This design was run with modified .lib files in place of the original ASAP7 PDK's. Gate delays, capacitances and power were changed (see the excerpt below), so these are not the results of the original ASAP7. The PDK's .lef, .gds and wire RC files are unchanged.

==> src/rtl/rot_host_if.sv <==
// Host-side sequencer for the rotate unit: accepts a request, issues one start
// pulse, waits for ready (with a watchdog) and hands the captured z back upstream.
//
// state   | meaning
// --------+----------------------------------------------------------
// IDLE    | req_ready=1, waiting for a host request
// ISSUE   | start=1 for one cycle, wait counter cleared
// WAIT_LO | waiting for ready=0 so a stale ready is never captured
// WAIT_HI | waiting for ready=1 to capture z
// RESP    | resp_valid=1, holding result until resp_ready
module rot_host_if #(
  parameter int unsigned TIMEOUT = 16
) (
  input  logic       clk,
  input  logic       rst,
  input  logic       req_valid,
  output logic       req_ready,
  input  logic [3:0] req_data,
  input  logic [1:0] req_rot,
  output logic       resp_valid,
  input  logic       resp_ready,
  output logic [3:0] resp_data,
  output logic       resp_err,
  output logic       start,
  output logic       a,
  output logic       b,
  output logic [3:0] x,
  input  logic       ready,
  input  logic [3:0] z
);

  typedef enum logic [2:0] {
    S_IDLE,
    S_ISSUE,
    S_WAIT_LO,
    S_WAIT_HI,
    S_RESP
  } state_t;

  localparam logic [7:0] CNT_LAST = 8'(TIMEOUT - 1);

  state_t     state_q, state_d;
  logic       start_q, start_d;
  logic       a_q, a_d;
  logic       b_q, b_d;
  logic [3:0] x_q, x_d;
  logic       resp_valid_q, resp_valid_d;
  logic [3:0] resp_data_q, resp_data_d;
  logic       resp_err_q, resp_err_d;
  logic [7:0] cnt_q, cnt_d;

  logic       capture;
  logic       expired;

  // Capture wins over an expiry on the same edge.
  assign capture = (state_q == S_WAIT_HI) && ready;
  assign expired = (cnt_q == CNT_LAST);

  always_comb begin
    state_d      = state_q;
    start_d      = 1'b0;
    a_d          = a_q;
    b_d          = b_q;
    x_d          = x_q;
    resp_valid_d = resp_valid_q;
    resp_data_d  = resp_data_q;
    resp_err_d   = resp_err_q;
    cnt_d        = cnt_q;

    case (state_q)
      S_IDLE: begin
        if (req_valid) begin
          if (req_rot == 2'd3) begin
            state_d      = S_RESP;
            resp_valid_d = 1'b1;
            resp_err_d   = 1'b1;
            resp_data_d  = 4'd0;
          end else begin
            // rot 0 -> (0,1), 1 -> (1,0), 2 -> (1,1); (0,0) would stall the unit
            a_d     = (req_rot != 2'd0);
            b_d     = (req_rot != 2'd1);
            x_d     = req_data;
            start_d = 1'b1;
            state_d = S_ISSUE;
          end
        end
      end

      S_ISSUE: begin
        cnt_d   = 8'd0;
        state_d = S_WAIT_LO;
      end

      S_WAIT_LO, S_WAIT_HI: begin
        if (capture) begin
          state_d      = S_RESP;
          resp_valid_d = 1'b1;
          resp_err_d   = 1'b0;
          resp_data_d  = z;
        end else if (expired) begin
          state_d      = S_RESP;
          resp_valid_d = 1'b1;
          resp_err_d   = 1'b1;
          resp_data_d  = 4'd0;
        end else begin
          cnt_d = cnt_q + 8'd1;
          if (state_q == S_WAIT_LO && !ready) begin
            state_d = S_WAIT_HI;
          end
        end
      end

      S_RESP: begin
        if (resp_ready) begin
          resp_valid_d = 1'b0;
          state_d      = S_IDLE;
        end
      end

      default: begin
        state_d = S_IDLE;
      end
    endcase
  end

  always_ff @(posedge clk or negedge rst) begin
    if (!rst) begin
      state_q      <= S_IDLE;
      start_q      <= 1'b0;
      a_q          <= 1'b0;
      b_q          <= 1'b1;
      x_q          <= 4'd0;
      resp_valid_q <= 1'b0;
      resp_data_q  <= 4'd0;
      resp_err_q   <= 1'b0;
      cnt_q        <= 8'd0;
    end else begin
      state_q      <= state_d;
      start_q      <= start_d;
      a_q          <= a_d;
      b_q          <= b_d;
      x_q          <= x_d;
      resp_valid_q <= resp_valid_d;
      resp_data_q  <= resp_data_d;
      resp_err_q   <= resp_err_d;
      cnt_q        <= cnt_d;
    end
  end

  assign req_ready  = (state_q == S_IDLE);
  assign start      = start_q;
  assign a          = a_q;
  assign b          = b_q;
  assign x          = x_q;
  assign resp_valid = resp_valid_q;
  assign resp_data  = resp_data_q;
  assign resp_err   = resp_err_q;

endmodule

==> config.mk <==
export PLATFORM = asap7
export DESIGN_NAME = rot_host_if
export DESIGN_NICKNAME = d
export VERILOG_FILES = /design/src/rtl/rot_host_if.sv
export SDC_FILE = /design/constraint.sdc
export NUM_CORES = 1
export LEC_CHECK = 0
export ABC_AREA = 1
export BC_NLDM_LIB_FILES = /design/modified/asap7sc7p5t_AO_RVT_FF_nldm_211120.lib /design/modified/asap7sc7p5t_INVBUF_RVT_FF_nldm_220122.lib /design/modified/asap7sc7p5t_OA_RVT_FF_nldm_211120.lib /design/modified/asap7sc7p5t_SIMPLE_RVT_FF_nldm_211120.lib /design/modified/asap7sc7p5t_SEQ_RVT_FF_nldm_220123.lib
export BUFFER_PORTS_ARGS = -buffer_cell BUFx2_ASAP7_75t_R
export CAP_MARGIN = 20
export CELL_PAD_IN_SITES_DETAIL_PLACEMENT = 1
export CELL_PAD_IN_SITES_GLOBAL_PLACEMENT = 2
export CORE_UTILIZATION = 33
export CORNER = BC
export CTS_CLUSTER_DIAMETER = 15
export CTS_CLUSTER_SIZE = 8
export DETAILED_ROUTE_END_ITERATION = 6
export PLACE_DENSITY_LB_ADDON = 0.1
export RECOVER_POWER = 50
export SLEW_MARGIN = 10
export SYNTH_ARGS = -nofsm -noshare
export SYNTH_HDL_FRONTEND = slang
export SYNTH_SLANG_ARGS = --single-unit
==> constraint.sdc <==
# times in ps, capacitances in fF
create_clock -name clk -period 150 [get_ports clk]
set_input_delay 30 -clock clk [delete_from_list [all_inputs] [get_ports clk]]
set_output_delay 30 -clock clk [all_outputs]
set_load 5 [all_outputs]
==> asap7_excerpts/config.mk <==
# Excerpt of asap7/config.mk
# The design's config.mk overrides what is set with ?=.
export DONT_USE_CELLS          = *x1p*_ASAP7* *xp*_ASAP7*
export DONT_USE_CELLS          += SDF* ICG*
export IO_PLACER_H             ?= M4
export IO_PLACER_V             ?= M5
export PLACE_DENSITY ?= 0.60
export MIN_ROUTING_LAYER       ?= M2
export MIN_CLK_ROUTING_LAYER   ?= M4
export MAX_ROUTING_LAYER       ?= M7
==> asap7_excerpts/tech.lef <==
# Excerpt of asap7/lef/asap7_tech_1x_201209.lef
LAYER M1
  TYPE ROUTING ;
  DIRECTION VERTICAL ;
  PITCH 0.036 ;
  WIDTH 0.018 ;
END M1
LAYER M2
  TYPE ROUTING ;
  DIRECTION HORIZONTAL ;
  WIDTH 0.018 ;
  PITCH 0.045 0.036 ;
END M2
LAYER M3
  TYPE ROUTING ;
  DIRECTION VERTICAL ;
  PITCH 0.036 ;
  WIDTH 0.018 ;
END M3
LAYER M4
  TYPE ROUTING ;
  DIRECTION HORIZONTAL ;
  PITCH 0.048 ;
  WIDTH 0.024 ;
END M4
LAYER M5
  TYPE ROUTING ;
  DIRECTION VERTICAL ;
  PITCH 0.048 ;
  WIDTH 0.024 ;
END M5
LAYER M6
  TYPE ROUTING ;
  DIRECTION HORIZONTAL ;
  PITCH 0.064 ;
  WIDTH 0.032 ;
END M6
LAYER M7
  TYPE ROUTING ;
  DIRECTION VERTICAL ;
  PITCH 0.064 ;
  WIDTH 0.032 ;
  TYPE ROUTING ;
  DIRECTION VERTICAL ;
END M7
# Excerpt of asap7/lef/asap7sc7p5t_28_R_1x_220121a.lef
SITE asap7sc7p5t
  CLASS CORE ;
  SIZE 0.054 BY 0.270 ;
END asap7sc7p5t
==> asap7_excerpts/setRC.tcl <==
# Excerpt of asap7/setRC.tcl
# Resistance in kohm and capacitance in fF, per um of wire. Final timing uses extracted values instead.
set_layer_rc -layer M2 -resistance 4.62311E-02 -capacitance 1.84542E-01
set_layer_rc -layer M3 -resistance 3.63251E-02 -capacitance 1.53955E-01
set_layer_rc -layer M4 -resistance 2.03083E-02 -capacitance 1.89434E-01
set_layer_rc -layer M5 -resistance 1.93005E-02 -capacitance 1.71593E-01
set_layer_rc -layer M6 -resistance 1.18619E-02 -capacitance 1.76146E-01
set_layer_rc -layer M7 -resistance 1.25311E-02 -capacitance 1.47030E-01
set_wire_rc -signal -resistance 3.23151E-02 -capacitance 1.73323E-01
set_wire_rc -clock -resistance 5.13971E-02 -capacitance 1.44549E-01
==> asap7_excerpts/modified/cells.lib <==
/* modified .lib (not the original values) */
/* An excerpt, not the whole library; the values are the modified ones that the flow read. It holds,
   for a selection of cell families, the type with the most instances after synthesis of run 1. Some
   cells of the worst setup path after layout of run 1 are included. Some of that path's arcs have
   their delay table, with only the index points near the path's slews and loads. Further tables are
   examples, with their first few index points only. All files have the units and conditions of the
   first. Other cells, attributes and tables are omitted. */
/* /design/modified/asap7sc7p5t_AO_RVT_FF_nldm_211120.lib (modified) */
library (asap7sc7p5t_AO_RVT_FF_nldm_211120) {
  delay_model : table_lookup;
  capacitive_load_unit (1,ff);
  leakage_power_unit : "1pW";
  time_unit : "1ps";
  voltage_unit : "1V";
  nom_voltage : 0.77;
  lu_table_template (delay_template_7x7_x1) {
    variable_1 : input_net_transition;
    variable_2 : total_output_net_capacitance;
  }
  power_lut_template (power_template_7x7_x1) {
    variable_1 : input_transition_time;
    variable_2 : total_output_net_capacitance;
  }
  cell (AOI21x1_ASAP7_75t_R) {
    area : 0.11664;
    leakage_power () {
      value : 97.759;
    }
    pin (Y) {
      direction : output;
      function : "(!A1 * !B) + (!A2 * !B)";
      timing () {
        related_pin : "A1";
        timing_sense : negative_unate;
        timing_type : combinational;
        cell_rise (delay_template_7x7_x1) {
          index_1 ("5, 10");
          index_2 ("0.36, 0.72, 1.44");
          values ( \
            "4.89387, 5.74358, 7.36257", \
            "5.66485, 6.60946, 8.2565" \
          );
        }
      }
      internal_power () {
        related_pin : "B";
        when : "(!A1 * !A2)";
        rise_power (power_template_7x7_x1) {
          index_1 ("5, 10");
          index_2 ("0.36, 0.72, 1.44");
          values ( \
            "0.285824, 0.290032, 0.294406", \
            "0.281014, 0.283349, 0.287467" \
          );
        }
      }
    }
    pin (A1) {
      direction : input;
      capacitance : 1.53734;
    }
    pin (A2) {
      direction : input;
      capacitance : 1.35131;
    }
    pin (B) {
      direction : input;
      capacitance : 1.53961;
    }
  }
}
/* /design/modified/asap7sc7p5t_INVBUF_RVT_FF_nldm_220122.lib (modified) */
library (asap7sc7p5t_INVBUF_RVT_FF_nldm_211120) {
  lu_table_template (delay_template_7x7_x1) {
    variable_1 : input_net_transition;
    variable_2 : total_output_net_capacitance;
  }
  cell (BUFx3_ASAP7_75t_R) {
    area : 0.08748;
    pin (Y) {
      direction : output;
      function : "A";
      timing () {
        related_pin : "A";
        timing_sense : positive_unate;
        timing_type : combinational;
        cell_rise (delay_template_7x7_x1) {
          index_1 ("5, 10, 20");
          index_2 ("1.44, 2.88");
          values ( \
            "12.643, 14.4651", \
            "14.3093, 16.1076", \
            "17.2498, 19.0696" \
          );
        }
      }
    }
    pin (A) {
      direction : input;
      capacitance : 0.658837;
    }
  }
  cell (BUFx6f_ASAP7_75t_R) {
    area : 0.1458;
    leakage_power () {
      value : 260.93;
    }
    pin (Y) {
      direction : output;
      function : "A";
      timing () {
        related_pin : "A";
        timing_sense : positive_unate;
        timing_type : combinational;
        cell_rise (delay_template_7x7_x1) {
          index_1 ("10, 20");
          index_2 ("2.88, 5.76, 11.52");
          values ( \
            "13.9032, 15.7454, 18.9195", \
            "16.6665, 18.5301, 21.7179" \
          );
        }
      }
    }
    pin (A) {
      direction : input;
      capacitance : 1.2665;
    }
  }
  cell (INVx1_ASAP7_75t_R) {
    area : 0.04374;
    leakage_power () {
      value : 42.0749;
    }
    pin (Y) {
      direction : output;
      function : "!A";
      timing () {
        related_pin : "A";
        timing_sense : negative_unate;
        timing_type : combinational;
        cell_rise (delay_template_7x7_x1) {
          index_1 ("5, 10, 20");
          index_2 ("0.72, 1.44, 2.88");
          values ( \
            "4.94214, 6.82132, 10.5011", \
            "6.34855, 8.42151, 12.0847", \
            "8.33889, 11.0924, 15.4313" \
          );
        }
      }
    }
    pin (A) {
      direction : input;
      capacitance : 0.594833;
    }
  }
}
/* /design/modified/asap7sc7p5t_OA_RVT_FF_nldm_211120.lib (modified) */
library (asap7sc7p5t_OA_RVT_FF_nldm_211120) {
  lu_table_template (delay_template_7x7_x1) {
    variable_1 : input_net_transition;
    variable_2 : total_output_net_capacitance;
  }
  cell (OAI21x1_ASAP7_75t_R) {
    area : 0.11664;
    leakage_power () {
      value : 77.8384;
    }
    pin (Y) {
      direction : output;
      function : "(!A1 * !A2) + (!B)";
      timing () {
        related_pin : "A1";
        timing_sense : negative_unate;
        timing_type : combinational;
        cell_rise (delay_template_7x7_x1) {
          index_1 ("5, 10");
          index_2 ("0.72, 1.44, 2.88");
          values ( \
            "9.22516, 11.5434, 16.0289", \
            "11.0467, 13.3286, 17.8278" \
          );
        }
      }
    }
    pin (A1) {
      direction : input;
      capacitance : 1.20203;
    }
    pin (A2) {
      direction : input;
      capacitance : 1.04655;
    }
    pin (B) {
      direction : input;
      capacitance : 1.33752;
    }
  }
}
/* /design/modified/asap7sc7p5t_SIMPLE_RVT_FF_nldm_211120.lib (modified) */
library (asap7sc7p5t_SIMPLE_RVT_FF_nldm_250407) {
  lu_table_template (delay_template_7x7) {
    variable_1 : input_net_transition;
    variable_2 : total_output_net_capacitance;
  }
  power_lut_template (power_template_7x7) {
    variable_1 : input_transition_time;
    variable_2 : total_output_net_capacitance;
  }
  cell (AND3x1_ASAP7_75t_R) {
    area : 0.08748;
    cell_leakage_power : 69.6409;
    leakage_power () {
      value : 69.6409;
    }
    pin (Y) {
      direction : output;
      function : "(A * B * C)";
      timing () {
        related_pin : "B";
        timing_sense : positive_unate;
        timing_type : combinational;
        cell_rise (delay_template_7x7) {
          index_1 ("5, 10, 20");
          index_2 ("1.44, 2.88");
          values ( \
            "15.6954, 19.299", \
            "16.4556, 20.0628", \
            "17.9745, 21.5889" \
          );
        }
      }
    }
    pin (A) {
      direction : input;
      capacitance : 0.783986;
    }
    pin (B) {
      direction : input;
      capacitance : 0.734936;
    }
    pin (C) {
      direction : input;
      capacitance : 0.7745;
    }
  }
  cell (NAND2x1_ASAP7_75t_R) {
    area : 0.08748;
    cell_leakage_power : 128.52;
    leakage_power () {
      value : 128.52;
    }
    pin (Y) {
      direction : output;
      function : "(!A) + (!B)";
      timing () {
        related_pin : "A";
        timing_sense : negative_unate;
        timing_type : combinational;
        cell_rise (delay_template_7x7) {
          index_1 ("5, 10, 20");
          index_2 ("0.72, 1.44");
          values ( \
            "7.59984, 9.56206", \
            "9.2061, 11.18", \
            "12.0484, 14.3971" \
          );
        }
      }
    }
    pin (A) {
      direction : input;
      capacitance : 1.21925;
    }
    pin (B) {
      direction : input;
      capacitance : 1.22102;
    }
  }
  cell (NOR2x1_ASAP7_75t_R) {
    area : 0.08748;
    cell_leakage_power : 69.7268;
    leakage_power () {
      value : 69.7268;
    }
    pin (Y) {
      direction : output;
      function : "(!A * !B)";
      timing () {
        related_pin : "A";
        timing_sense : negative_unate;
        timing_type : combinational;
        cell_rise (delay_template_7x7) {
          index_1 ("5, 10, 20");
          index_2 ("0.72, 1.44, 2.88");
          values ( \
            "6.45256, 8.24906, 11.7628", \
            "7.61158, 9.46542, 12.9967", \
            "9.10477, 11.3151, 15.2389" \
          );
        }
      }
      internal_power () {
        related_pin : "B";
        rise_power (power_template_7x7) {
          index_1 ("5, 10, 20");
          index_2 ("0.72, 1.44, 2.88");
          values ( \
            "0.489533, 0.500846, 0.509945", \
            "0.476955, 0.486336, 0.4987", \
            "0.474732, 0.479492, 0.487377" \
          );
        }
      }
    }
    pin (A) {
      direction : input;
      capacitance : 0.91513;
    }
    pin (B) {
      direction : input;
      capacitance : 0.92752;
    }
  }
  cell (OR2x2_ASAP7_75t_R) {
    area : 0.08748;
    cell_leakage_power : 182.626;
    leakage_power () {
      value : 182.626;
    }
    pin (Y) {
      direction : output;
      function : "(A) + (B)";
      timing () {
        related_pin : "A";
        timing_sense : positive_unate;
        timing_type : combinational;
        cell_rise (delay_template_7x7) {
          index_1 ("5, 10, 20");
          index_2 ("1.44, 2.88, 5.76");
          values ( \
            "20.997, 24.4593, 30.5629", \
            "23.2913, 26.7446, 32.8595", \
            "27.6153, 31.0685, 37.1672" \
          );
        }
      }
    }
    pin (A) {
      direction : input;
      capacitance : 0.591343;
    }
    pin (B) {
      direction : input;
      capacitance : 0.589203;
    }
  }
  cell (TIEHIx1_ASAP7_75t_R) {
    area : 0.04374;
    cell_leakage_power : 1.08971;
    leakage_power () {
      value : 1.08971;
    }
    pin (H) {
      direction : output;
      function : "1";
    }
  }
}
/* /design/modified/asap7sc7p5t_SEQ_RVT_FF_nldm_220123.lib (modified) */
library (asap7sc7p5t_SEQ_RVT_FF_nldm_220123) {
  lu_table_template (delay_template_7x7) {
    variable_1 : input_net_transition;
    variable_2 : total_output_net_capacitance;
  }
  power_lut_template (passive_power_template_7x1) {
    variable_1 : input_transition_time;
  }
  cell (DFFASRHQNx1_ASAP7_75t_R) {
    area : 0.37908;
    leakage_power () {
      value : 238.339;
    }
    pin (QN) {
      direction : output;
      function : "IQN";
      timing () {
        related_pin : "CLK";
        timing_sense : non_unate;
        timing_type : rising_edge;
        cell_rise (delay_template_7x7) {
          index_1 ("20, 40");
          index_2 ("1.44, 2.88");
          values ( \
            "37.1086, 41.9491", \
            "40.3678, 45.2096" \
          );
        }
      }
    }
    pin (CLK) {
      direction : input;
      capacitance : 0.49812;
      internal_power () {
        when : "(!D * !RESETN * !SETN * !QN)";
        rise_power (passive_power_template_7x1) {
          index_1 ("5, 10, 20");
          values ( \
            "0.297705, 0.293397, 0.289225" \
          );
        }
      }
    }
    pin (D) {
      direction : input;
      capacitance : 0.617195;
    }
    pin (RESETN) {
      direction : input;
      capacitance : 0.79488;
    }
    pin (SETN) {
      direction : input;
      capacitance : 1.15282;
    }
    ff (IQN,IQNN) {
      clear : "!SETN";
      clocked_on : "CLK";
      next_state : "!D";
      preset : "!RESETN";
    }
  }
}
(results with the modified .lib)
Yosys cells after proc, flatten, opt, wreduce, memory -nomap -nowiden
Index checks and enable logic that the tools add are counted.
- $add $sub $neg: 1
- multiply operators: 0
- div/mod/pow operators: 0
- magnitude comparators: 0
- equal/unequal tests: 14
- shifts and indexed selects: 0
- mux-type cells: 26
- bitwise logic cells: 1
- reductions and logical operators: 14
- operators with widths (operator ; number):
    $mux 3 ; 6
    $mux 4 ; 4
    $mux 8 ; 2
    $pmux 8 s2 ; 1
    $pmux 3 s4 ; 1
    $mux 1 ; 9
    $reduce_and 3->1 ; 3
    $add 8x1->8 const B ; 1
    $eq 8x4->1 const B ; 1
    $ne 2x2->1 const B ; 4
    $pmux 4 s2 ; 1
    $eq 3x2->1 const B ; 2
    $reduce_bool 2->1 ; 3
    $reduce_and 5->1 ; 1
    $ne 2x1->1 const B ; 2
    $ne 4x4->1 const B ; 1
    $reduce_and 4->1 ; 1
    $eq 3x1->1 const B ; 1
    $eq 3x3->1 const B ; 1
    $logic_not 3->1 ; 1
    $ne 3x3->1 const B ; 1
    $pmux 1 s3 ; 1
    $reduce_bool 3->1 ; 1
    $eq 2x2->1 const B ; 1
    5 further kinds ; 6
- bits in registers: 24
- bits in latches: 0
- RAM bits: 0
- ROM bits: 0
- input port bits: 15
- output and inout bits: 14
- logic and storage cells: 65
- memories: 0

Depth between registers and ports, before layout
Gate-level depths: netlist of run 1.
- word-level depth: 6
- gate-level depth with buffers: 9

Worst setup path before layout of run 1
No wires, ideal clock.
- kind: reg-to-reg
- start point: reg state_q[2]
- end point: reg cnt_q[3]
- library setup time: 12.1 ps
- arrival time: 150.6 ps
- slack: -12.7 ps
- cell stages (with the launch flop): 10
- buffers on the path: 0
- period minus slack after synthesis: 162.7 ps
- path through: DFFASRHQNx1 -> INVx4 -> NOR2x2 -> NAND2x2 -> INVx4 -> AOI21x1 -> INVx6 -> NOR2x2 -> NOR2x1 -> INVx2
- word-level cells in the longest chain between the ends: 4
- elaborated cells on any way between the ends: 10
- ends and longest elaborated chain (item ; RTL line ; RTL):
    start, declared ; 42 ; state_t state_q, state_d;
    start signal, assigned ; 138 ; state_q <= state_d;
    $eq 3x2->1, on equally long branches ; 56, 70 ;
    $reduce_or 2->1 or $logic_and 1x1->1 (tied branches) ; 70, 56 ;
    $ne 2x2->1 (no line) or $reduce_bool 2->1 (tied branches) ; - ;
    $reduce_and 3->1 (no line) ; - ;
    end signal, assigned ; 146 ; cnt_q <= cnt_d;
    end, declared ; 50 ; logic [7:0] cnt_q, cnt_d;
Several ways; a longest one is shown, not always the timed one.
A chain may end at the register's enable or synchronous reset.

Worst setup path after layout of run 1
- start point: reg state_q[0]
- end point: out req_ready
- word-level cells in the longest chain between the ends: 1
- ends and longest elaborated chain (item ; RTL line ; RTL):
    $logic_not 3->1 ; 150 ; assign req_ready = (state_q == S_IDLE);
    end, declared ; 17 ; output logic req_ready,
No other way between the ends.

Use of the excerpt's cells after synthesis of run 1
- instances and area (cell ; number ; area of all instances (sq um)):
    INVx1 ; 30 ; 1.312
    NOR2x1 ; 26 ; 2.274
    DFFASRHQNx1 ; 24 ; 9.098
    AOI21x1 ; 15 ; 1.750
    NAND2x1 ; 10 ; 0.875
    AND3x1 ; 9 ; 0.787
    OAI21x1 ; 2 ; 0.233
    BUFx6f ; 1 ; 0.146
    OR2x2 ; 1 ; 0.087
    TIEHIx1 ; 1 ; 0.044
    other types (11) ; 41 ; 4.389
    total ; 160 ; 20.995

Worst setup path after layout of run 1, arc by arc
With extracted wires. A load is pins plus wire; the timer also models wire resistance, so a delay can differ from the table's value at that load.
- kind: reg-to-output
- clock arrival at the launching flip-flop: 39.8 ps
- arcs (cell ; timing arc ; edges ; wire delay to the input (ps) ; input transition (ps) ; fanout ; load capacitance (fF) ; cell delay (ps)):
    DFFASRHQNx1 ; CLK->QN ; rise->rise ; 0.0 ; 32.7 ; 2 ; 1.50 ; 39.3
    BUFx3 ; A->Y ; rise->rise ; 0.1 ; 15.5 ; 2 ; 2.21 ; 16.9
    AND3x1 ; B->Y ; rise->rise ; 0.2 ; 8.7 ; 2 ; 2.07 ; 17.8
    BUFx6f ; A->Y ; rise->rise ; 0.2 ; 13.9 ; 1 ; 5.32 ; 16.2
- arrival time: 131.2 ps
- required time: 120.0 ps
- slack: -11.2 ps

(results with the modified .lib)
==> results of run 1 <==
[worst max path at each step]
stage               start        end  slack [ps]  cells after the start
2_1_floorplan  state_q[2]   cnt_q[3]         -11                      9
3_3_place_gp   state_q[0]   cnt_q[3]           2                     10
3_5_place_dp   state_q[0]   cnt_q[3]          -2                     10
4_1_cts        state_q[1]  req_ready         -13                      3
5_1_grt        state_q[1]  req_ready         -17                      3
6_report       state_q[0]  req_ready         -11                      3
[cells in the final DEF, fill, tap and decap left out, drive strengths merged]
master | Yosys | final
NAND3 | 1 | 1
AO21 | 10 | 10
OR2 | 1 | 1
AOI21 | 15 | 15
INV | 38 | 38
DFFASRHQN | 24 | 24
NOR3 | 4 | 4
AND2 | 8 | 8
TIEHI | 1 | 24
AOI22 | 1 | 1
AO22 | 2 | 2
AND3 | 9 | 9
BUF | 1 | 76
NAND2 | 12 | 12
OAI21 | 2 | 2
NOR2 | 31 | 31
[layer usage]
layer / up-vias / wire length, µm
M5: 0 / 15
M3: 45 / 236
M4: 14 / 28
M7: - / 0
M6: 0 / 0
M2: 886 / 168
M1: 658 / -
[layout make-up]
cell class | instances | area, µm²
Sequential cell | 24 | 9.10
Clock buffer | 4 | 0.335
Timing Repair Buffer | 72 | 6.20
Multi-Input combinational cell | 96 | 10.5
Fill cell | 459 | 31.4
Tap cell | 58 | 1.69
Tie cell | 24 | 1.05
Inverter | 38 | 1.92
[through the flow]
| stage | instance area, µm² | instances | power, mW | hold WS [ps] |
|---|---|---|---|---|
| floorplan | 22.0 | 183 | 0.971 | 8.59 |
| global placement | 28.1 | 295 | 1.23 | 32.7 |
| detailed placement | 28.1 | 295 | 1.24 | 32.9 |
| CTS | 29.9 | 311 | 1.46 | 0.0532 |
| global route | 30.8 | 316 | 1.56 | 4.41 |
| finish | 30.8 | 316 | 1.50 | 3.66 |
[sequential cells by signal, summed over array words and instances, names as in the netlist]
register,count
cnt_q,8
resp_data,4
x,4
state_q,3
a,1
b,1
resp_err,1
resp_valid,1
start,1
[critical path: cells and delay by family (launching register included)]
| family | cells | cell delay, ps |
|---|---|---|
| buffers and inverters | 2 | 33 |
| flip-flops | 1 | 39 |
| AND/OR/NAND/NOR | 1 | 18 |
[power breakdown]
part	switching, mW	internal [mW]
registers	0.0542	0.281
logic	0.614	0.440
clock network	0.0770	0.0365
[logic make-up (layout without fill, tap and decap cells)]
family / Yosys count / in the layout / synth area share [%]
and+or+nand+nor: 66 / 66 / 31.2
AOI/OAI and AO/OA: 30 / 30 / 15.6
DFF: 24 / 24 / 43.3
buffers and inverters: 39 / 114 / 9.72
other: 1 / 24 / 0.208
[repair_timing]
| action | CTS | global route |
|---|---|---|
| hold buffers | 3 | 1 |
| gates cloned | 0 | 1 |
| endpoints found under the hold margin | 3 | 1 |
| pin swaps | 7 | 7 |
| resized for setup | 10 | 10 |
| endpoints found under the setup margin | 11 | 21 |
| setup buffers | 9 | 4 |
==> results.toml, run 1 <==
[grt]
grt_pass1_vias = 1723
grt_use_m3_pct = 13.0
grt.m4_usage_pct = 2.05
overflow = 0
grt_pass1_wl_um = 742
m2_usage_pct = 11.6
grt_max_degree = 25
track_usage_pct = 5.87
grt_busiest_layer = "M3"

[critical_path]
rr_endpoint = "cnt_q[3]"
ff2ff_path_depth = 11
cp_slowest_cell = "DFFASRHQNx1"
r2r_start = "state_q[0]"
r2r_slack_ps = -9
end_kind = "output pin"
crit_chain = "BUFx3 -> AND3x1 -> BUFx6f"
critPathMaxStageDelay_ps = 39
critical_path_class = "reg2out"
cp_data_arrival_time_ps = 131
required_ps = 120
cp-start-kind = "register"
cp_max_fo = 2

[placed_design]
pre_cts_ws_ps = -2.17
dp_hpwl_um = 355
numPortBuffers = 28
place_congestion = 0.495

[logic_synthesis]
netlist_top_cells_count = "INVx1, NOR2x1, DFFASRHQNx1"
postSynthAreaPerCell_um2 = 0.131
synth_top_area_cell = "DFFASRHQNx1"
ys_warn_count = 1
synthTopCellsByArea = "DFFASRHQNx1, NOR2x1, AOI21x1"
synth_cell_types = 21
yosysMostFrequentCell = "INVx1"
ys_seq_elements = 24
synth_flop_cell = "DFFASRHQNx1"
syn-cell-area_um2 = 21.0
yosysTopAreaCellShare_pct = 43.3
synthCells = 160
async_flop_share_pct = 100
ys_seq_area_share_pct = 43.3

[clock_tree]
cts_sinks = 24
cts_tree = "done"
clockBufferDepth = 2
cts-root-buf = "BUFx2"
path_clk_slew_ps = 34
cts_buffers = 3
htree_levels = 1
insertion_delay_ps = 41

[timing]
final.period_utilization_pct = 107
period_minus_slack_ps = 161
relSlewSlack_pct = 72.3
tns_ps = -72.1
slew_violations = 0
finalClockSkew_ps = 3.59
tightest_slew_ps = 88.5
worst_slack_ps = -11.2
rsz0062_at_grt = "yes"
setup_viol = 15
max_freq_ghz = 6.20
hold_viol = 0

[finish]
nets = 274
utilization_pct = 49.5
syn_to_final_growth_pct = 46.5
num_antenna_cells = 0
drive_gt1_share_pct = 42.2

[routing]
final_antenna_net_count = 0
drt-initial-drc-count = 32
drc = 0
wire_per_inst_um = 1.42
drt_wl_total_um = 448
viasPerCell = 5.07
drt_first_pass_iters = 2
num_vias = 1603

[flow_run]
cap_violations = 0

[die]
die_h_um = 9.98
fp.dieArea_um2 = 99.5
io_pins = 29
die_w_um = 9.98
num_rows = 29
coreArea_um2 = 62.2
start_util_pct = 33.8

[min_path]
hp-class = "in2async"

[pwr]
p_leak_nw = 20.4
peakVddDrop_mv = 7.75
p_per_area_nw_per_um2 = 48800

[outcome]
status = "complete, but fails checks"
violations = "setup timing"
Power figures use the tool's default switching activity.
==> inputs of run 2 (changes only) <==
Settings changed: CTS_BUF_LIST set to BUFx8_ASAP7_75t_R BUFx16f_ASAP7_75t_R, SETUP_SLACK_MARGIN set to 10.0.
(results with the modified .lib)
==> run 2 against run 1 <==
  * The flow still finishes with violations (setup timing)
  * Combinational power increased by 12%
  * Register-to-register slack improved by 2 ps
  * Via count is 2.2% higher
  * Largest power group unchanged
  * Highest routed layer unchanged
==> results.toml, run 2 (synthesized netlist as in run 1, its figures left out) <==
[outcome]
status = "complete, but fails checks"
violations = "setup timing"

[timing]
final.period_utilization_pct = 105
slew_violations = 0
timing.hold.ws_ps = 4.63
setup_viol = 15
max_freq_ghz = 6.33
hold_viol = 0
worst_slack_ps = -7.94
finalClockSkew_ps = 2.01
tightest_slew_ps = 83.5
relSlewSlack_pct = 73.9
rsz0062_at_grt = "yes"
period_minus_slack_ps = 158

[clock_tree]
cts-root-buf = "BUFx8"
cts_sinks = 24
clockBufferDepth = 2
htree_levels = 1
cts_buffers = 3
path_clk_slew_ps = 15
hold_buffers = 0
insertion_delay_ps = 38
cts_tree = "done"

[routing]
m2Wirelength_um = 180
drt_wl_total_um = 472
wire_per_inst_um = 1.49
wl_m4_um = 32
drc = 0
wl_m3_um = 248
drt-initial-drc-count = 15
viasPerCell = 5.17
drt_first_pass_iters = 2
num_vias = 1639
final_antenna_net_count = 0

[finish]
syn_to_final_growth_pct = 55.3
multi_input_area_um2 = 11.4
num-fill-cells = 451
drive_gt1_share_pct = 46.3
layout_commonest_cell = "BUFx3"
ff_latch_area_um2 = 9.10
num_antenna_cells = 0
largest-register = "cnt_q"
largest_reg_flops = 8
final_cell_mix = "BUFx3, INVx1, BUFx2"
nets = 275
utilization_pct = 52.5

[die]
io_pins = 29
start_util_pct = 33.8
coreArea_um2 = 62.2
num_rows = 29
fp.dieArea_um2 = 99.5
die_h_um = 9.98
die_w_um = 9.98

[critical_path]
required_ps = 178
crit_chain = "BUFx3 -> INVx4 -> NOR2x2 -> NAND2x2 -> INVx4 -> AOI21x1 -> BUFx6f -> INVx6 -> NOR2x2 -> NOR2x1 -> INVx2"
end_kind = "register"
critPathMaxStageDelay_ps = 38
r2r_slack_ps = -8
cp_max_fo = 4
cp_data_arrival_time_ps = 186
critical_path_class = "reg2reg"
cp_slowest_cell = "DFFASRHQNx1"
cp-start-kind = "register"

[placed_design]
dp_hpwl_um = 357
place_congestion = 0.510
numPortBuffers = 28

[pwr]
p_per_area_nw_per_um2 = 52000
p_leak_nw = 22.7
peakVddDrop_mv = 9.71
p_total_mw = 1.69

[min_path]
hp-class = "in2reg"

[grt]
grt_max_degree = 21
grt_pass1_vias = 1726
overflow = 0
track_usage_pct = 6.15
grt_pass1_wl_um = 784

[flow_run]
cap_violations = 0
## run 2: cell count changes in the layout (fill, tap and decap cells not counted), sizes merged
cell and delta:
BUF +1
## run 2: path summary, 6_finish.rpt
path | start | end | cells after the start
max | state_q[2] | cnt_q[3] | 11
min | req_data[3] | x[3] | 2
max reg2reg | state_q[2] | cnt_q[3] | 11
min reg2reg | a | a | 1
max in group asynchronous | rst | state_q[0] | 2
min in group asynchronous | rst | x[3] | 1
## run 2: final cells by class
type	instances	area share, %
clock buffer	4	2.15
inverter	38	5.95
multi-input combinational	96	34.9
sequential	24	27.9
tap	58	5.19
tie	24	3.22
timing repair buffer	73	20.7
## run 2: timing repair
item,CTS,global route
resized for setup,29,13
gates cloned,1,0
endpoints found under the hold margin,0,0
endpoints found under the setup margin,21,30
setup buffers,16,5
pin swaps,15,3
## run 2: routing by layer
layer	track usage (%)	part of all wire (%)	up-vias
M1	-	-	658
M2	12.2	38	904
M3	14.1	53	61
M4	1.85	6.8	16
M5	1.29	2.1	0
M6	0	0	0
M7	0	0	-
## run 2: per-stage QoR
| stage | setup TNS [ps] | setup WS (ps) | std cells | area, µm² |
|---|---|---|---|---|
| floorplan | -45.3 | -10.4 | 183 | 22.1 |
| finish | -48.6 | -7.94 | 317 | 32.6 |
| CTS | -29.7 | -5.84 | 314 | 31.6 |
| global placement | -3.42 | -2.59 | 293 | 27.9 |
| detailed placement | -12.9 | -6.64 | 293 | 27.9 |
| global route | -138 | -15.0 | 317 | 32.6 |
## run 2: critical path: cells and delay by family (launching register included)
| kind | cells | cell delay, ps |
|---|---|---|
| flops | 1 | 38 |
| simple gates | 4 | 36 |
| buf+inv | 6 | 61 |
| compound gates | 1 | 10 |
## run 2: power by group
part           switching [mW]  internal (mW)
clock network          0.0784          0.101
registers              0.0558          0.282
logic                   0.666          0.510
==> inputs of run 3 (changes only) <==
Settings changed: SKIP_CTS_REPAIR_TIMING set to 1.
(results with the modified .lib)
==> run 3 against run 2 <==
  * The flow still finishes with violations (setup timing)
  * Die area unchanged
  * Combinational power is 13% lower
  * Routed wire length shrank 4.9%
  * Clock power about the same
  * Sequential share of layout area grew 1.6 points
  * Global-route usage shrank 0.51 points
  * Fmax down 3.8%
  * Critical endpoint is now req_ready
  * Largest power group unchanged
==> results.toml, run 3 (synthesized netlist as in run 1, its figures left out) <==
[routing]
drt-initial-drc-count = 23
drc = 0
drt_first_pass_iters = 3
drt_wl_total_um = 449
final_antenna_net_count = 0
num_vias = 1561
viasPerCell = 5.04
wire_per_inst_um = 1.45

[timing]
tightest_slew_ps = 80.4
timing.hold.ws_ps = 4.58
worst_slack_ps = -14.1
tns_ps = -32.9
finalClockSkew_ps = 2.25
final.period_utilization_pct = 109
relSlewSlack_pct = 74.9
max_freq_ghz = 6.09
hold_viol = 0
setup_viol = 10
slew_violations = 0
period_minus_slack_ps = 164
rsz0062_at_grt = "yes"

[die]
num_rows = 29
coreArea_um2 = 62.2
io_pins = 29
die_w_um = 9.98
fp.dieArea_um2 = 99.5
die_h_um = 9.98
start_util_pct = 33.8

[finish]
largest_reg_flops = 8
drive_gt1_share_pct = 42.5
final_cell_mix = "BUFx3, INVx1, DFFASRHQNx1, TIEHIx1, BUFx2"
nets = 268
utilization_pct = 49.5
layout_commonest_cell = "BUFx3"
num_antenna_cells = 0
largest-register = "cnt_q"
syn_to_final_growth_pct = 46.7
final_cells = 310

[pwr]
p_total_mw = 1.56
p_comb_share_pct = 66.1
seqPwrFrac_pct = 22.3
p_int_uw = 807
p_clk_share_pct = 11.5
p_sw_uw = 751
peakVddDrop_mv = 9.05
p_leak_nw = 20.6
p_per_area_nw_per_um2 = 50600
p_sw_share_pct = 48.2

[grt]
grt_pass1_vias = 1591
grt_max_degree = 21
track_usage_pct = 5.64
grt_pass1_wl_um = 717
overflow = 0

[min_path]
hp-class = "in2reg"

[flow_run]
cap_violations = 0

[clock_tree]
clockBufferDepth = 2
cts_sinks = 24
cts_tree = "done"
htree_levels = 1
cts_buffers = 3
path_clk_slew_ps = 15
insertion_delay_ps = 39
cts-root-buf = "BUFx8"

[placed_design]
place_congestion = 0.510
dpl.cell_count = 293
dp_hpwl_um = 357
numPortBuffers = 28

[critical_path]
required_ps = 120
cp_max_fo = 4
end_kind = "output pin"
critical_path_class = "reg2out"
cp-start-kind = "register"
cp_data_arrival_time_ps = 134

[outcome]
status = "complete, but fails checks"
violations = "setup timing"
## run 3: final cells by class
type                    instances  area [µm²]
flip-flops and latches         24        9.10
multi-input cells              96        10.6
clock buffers                   4       0.700
well taps                      58        1.69
inverters                      38        1.91
repair buffers                 66        5.73
fillers                       441        31.4
tie cells                      24        1.05
## run 3: layer usage
layer	wire, µm	up-vias	share of wire (%)	global-route usage [%]
M1	-	646	-	-
M2	162	845	36	11.2
M3	241	56	54	12.8
M4	36	14	8.0	1.89
M5	9	0	2.0	1.29
M6	0	0	0	0
M7	0	-	0	0
## run 3: worst max-delay path: stages, from the launching register on
cell and delay [ps]:
DFFASRHQNx1 42, BUFx3 19, AND3x1 18, BUFx6f 16
## run 3: power groups by stage
stage | Clock, mW | Combinational [mW] | Sequential (mW)
after global routing | 0.190 | 1.08 | 0.354
after CTS | 0.184 | 0.861 | 0.351
after detailed placement | 0 | 0.858 | 0.356
final | 0.180 | 1.03 | 0.348
after floorplan | 0 | 0.608 | 0.364
after global placement | 0 | 0.848 | 0.352
## run 3: worst paths after layout
kind,start,endpoint,slack (ps),depth (start not counted)
max reg2reg,state_q[2],cnt_q[3],-6,11
max in group asynchronous,rst,state_q[0],96,2
min,req_data[3],x[3],5,2
min reg2reg,a,a,33,1
max,state_q[0],req_ready,-14,3
min in group asynchronous,rst,x[2],6,1
## run 3: through the flow
stage | worst slack [ps] | cell area (µm²)
4_1_cts | -22.3 | 28.6
3_3_place_gp | -2.59 | 27.9
6_report | -14.1 | 30.8
5_1_grt | -17.8 | 30.8
2_1_floorplan | -10.4 | 22.1
3_5_place_dp | -6.64 | 27.9
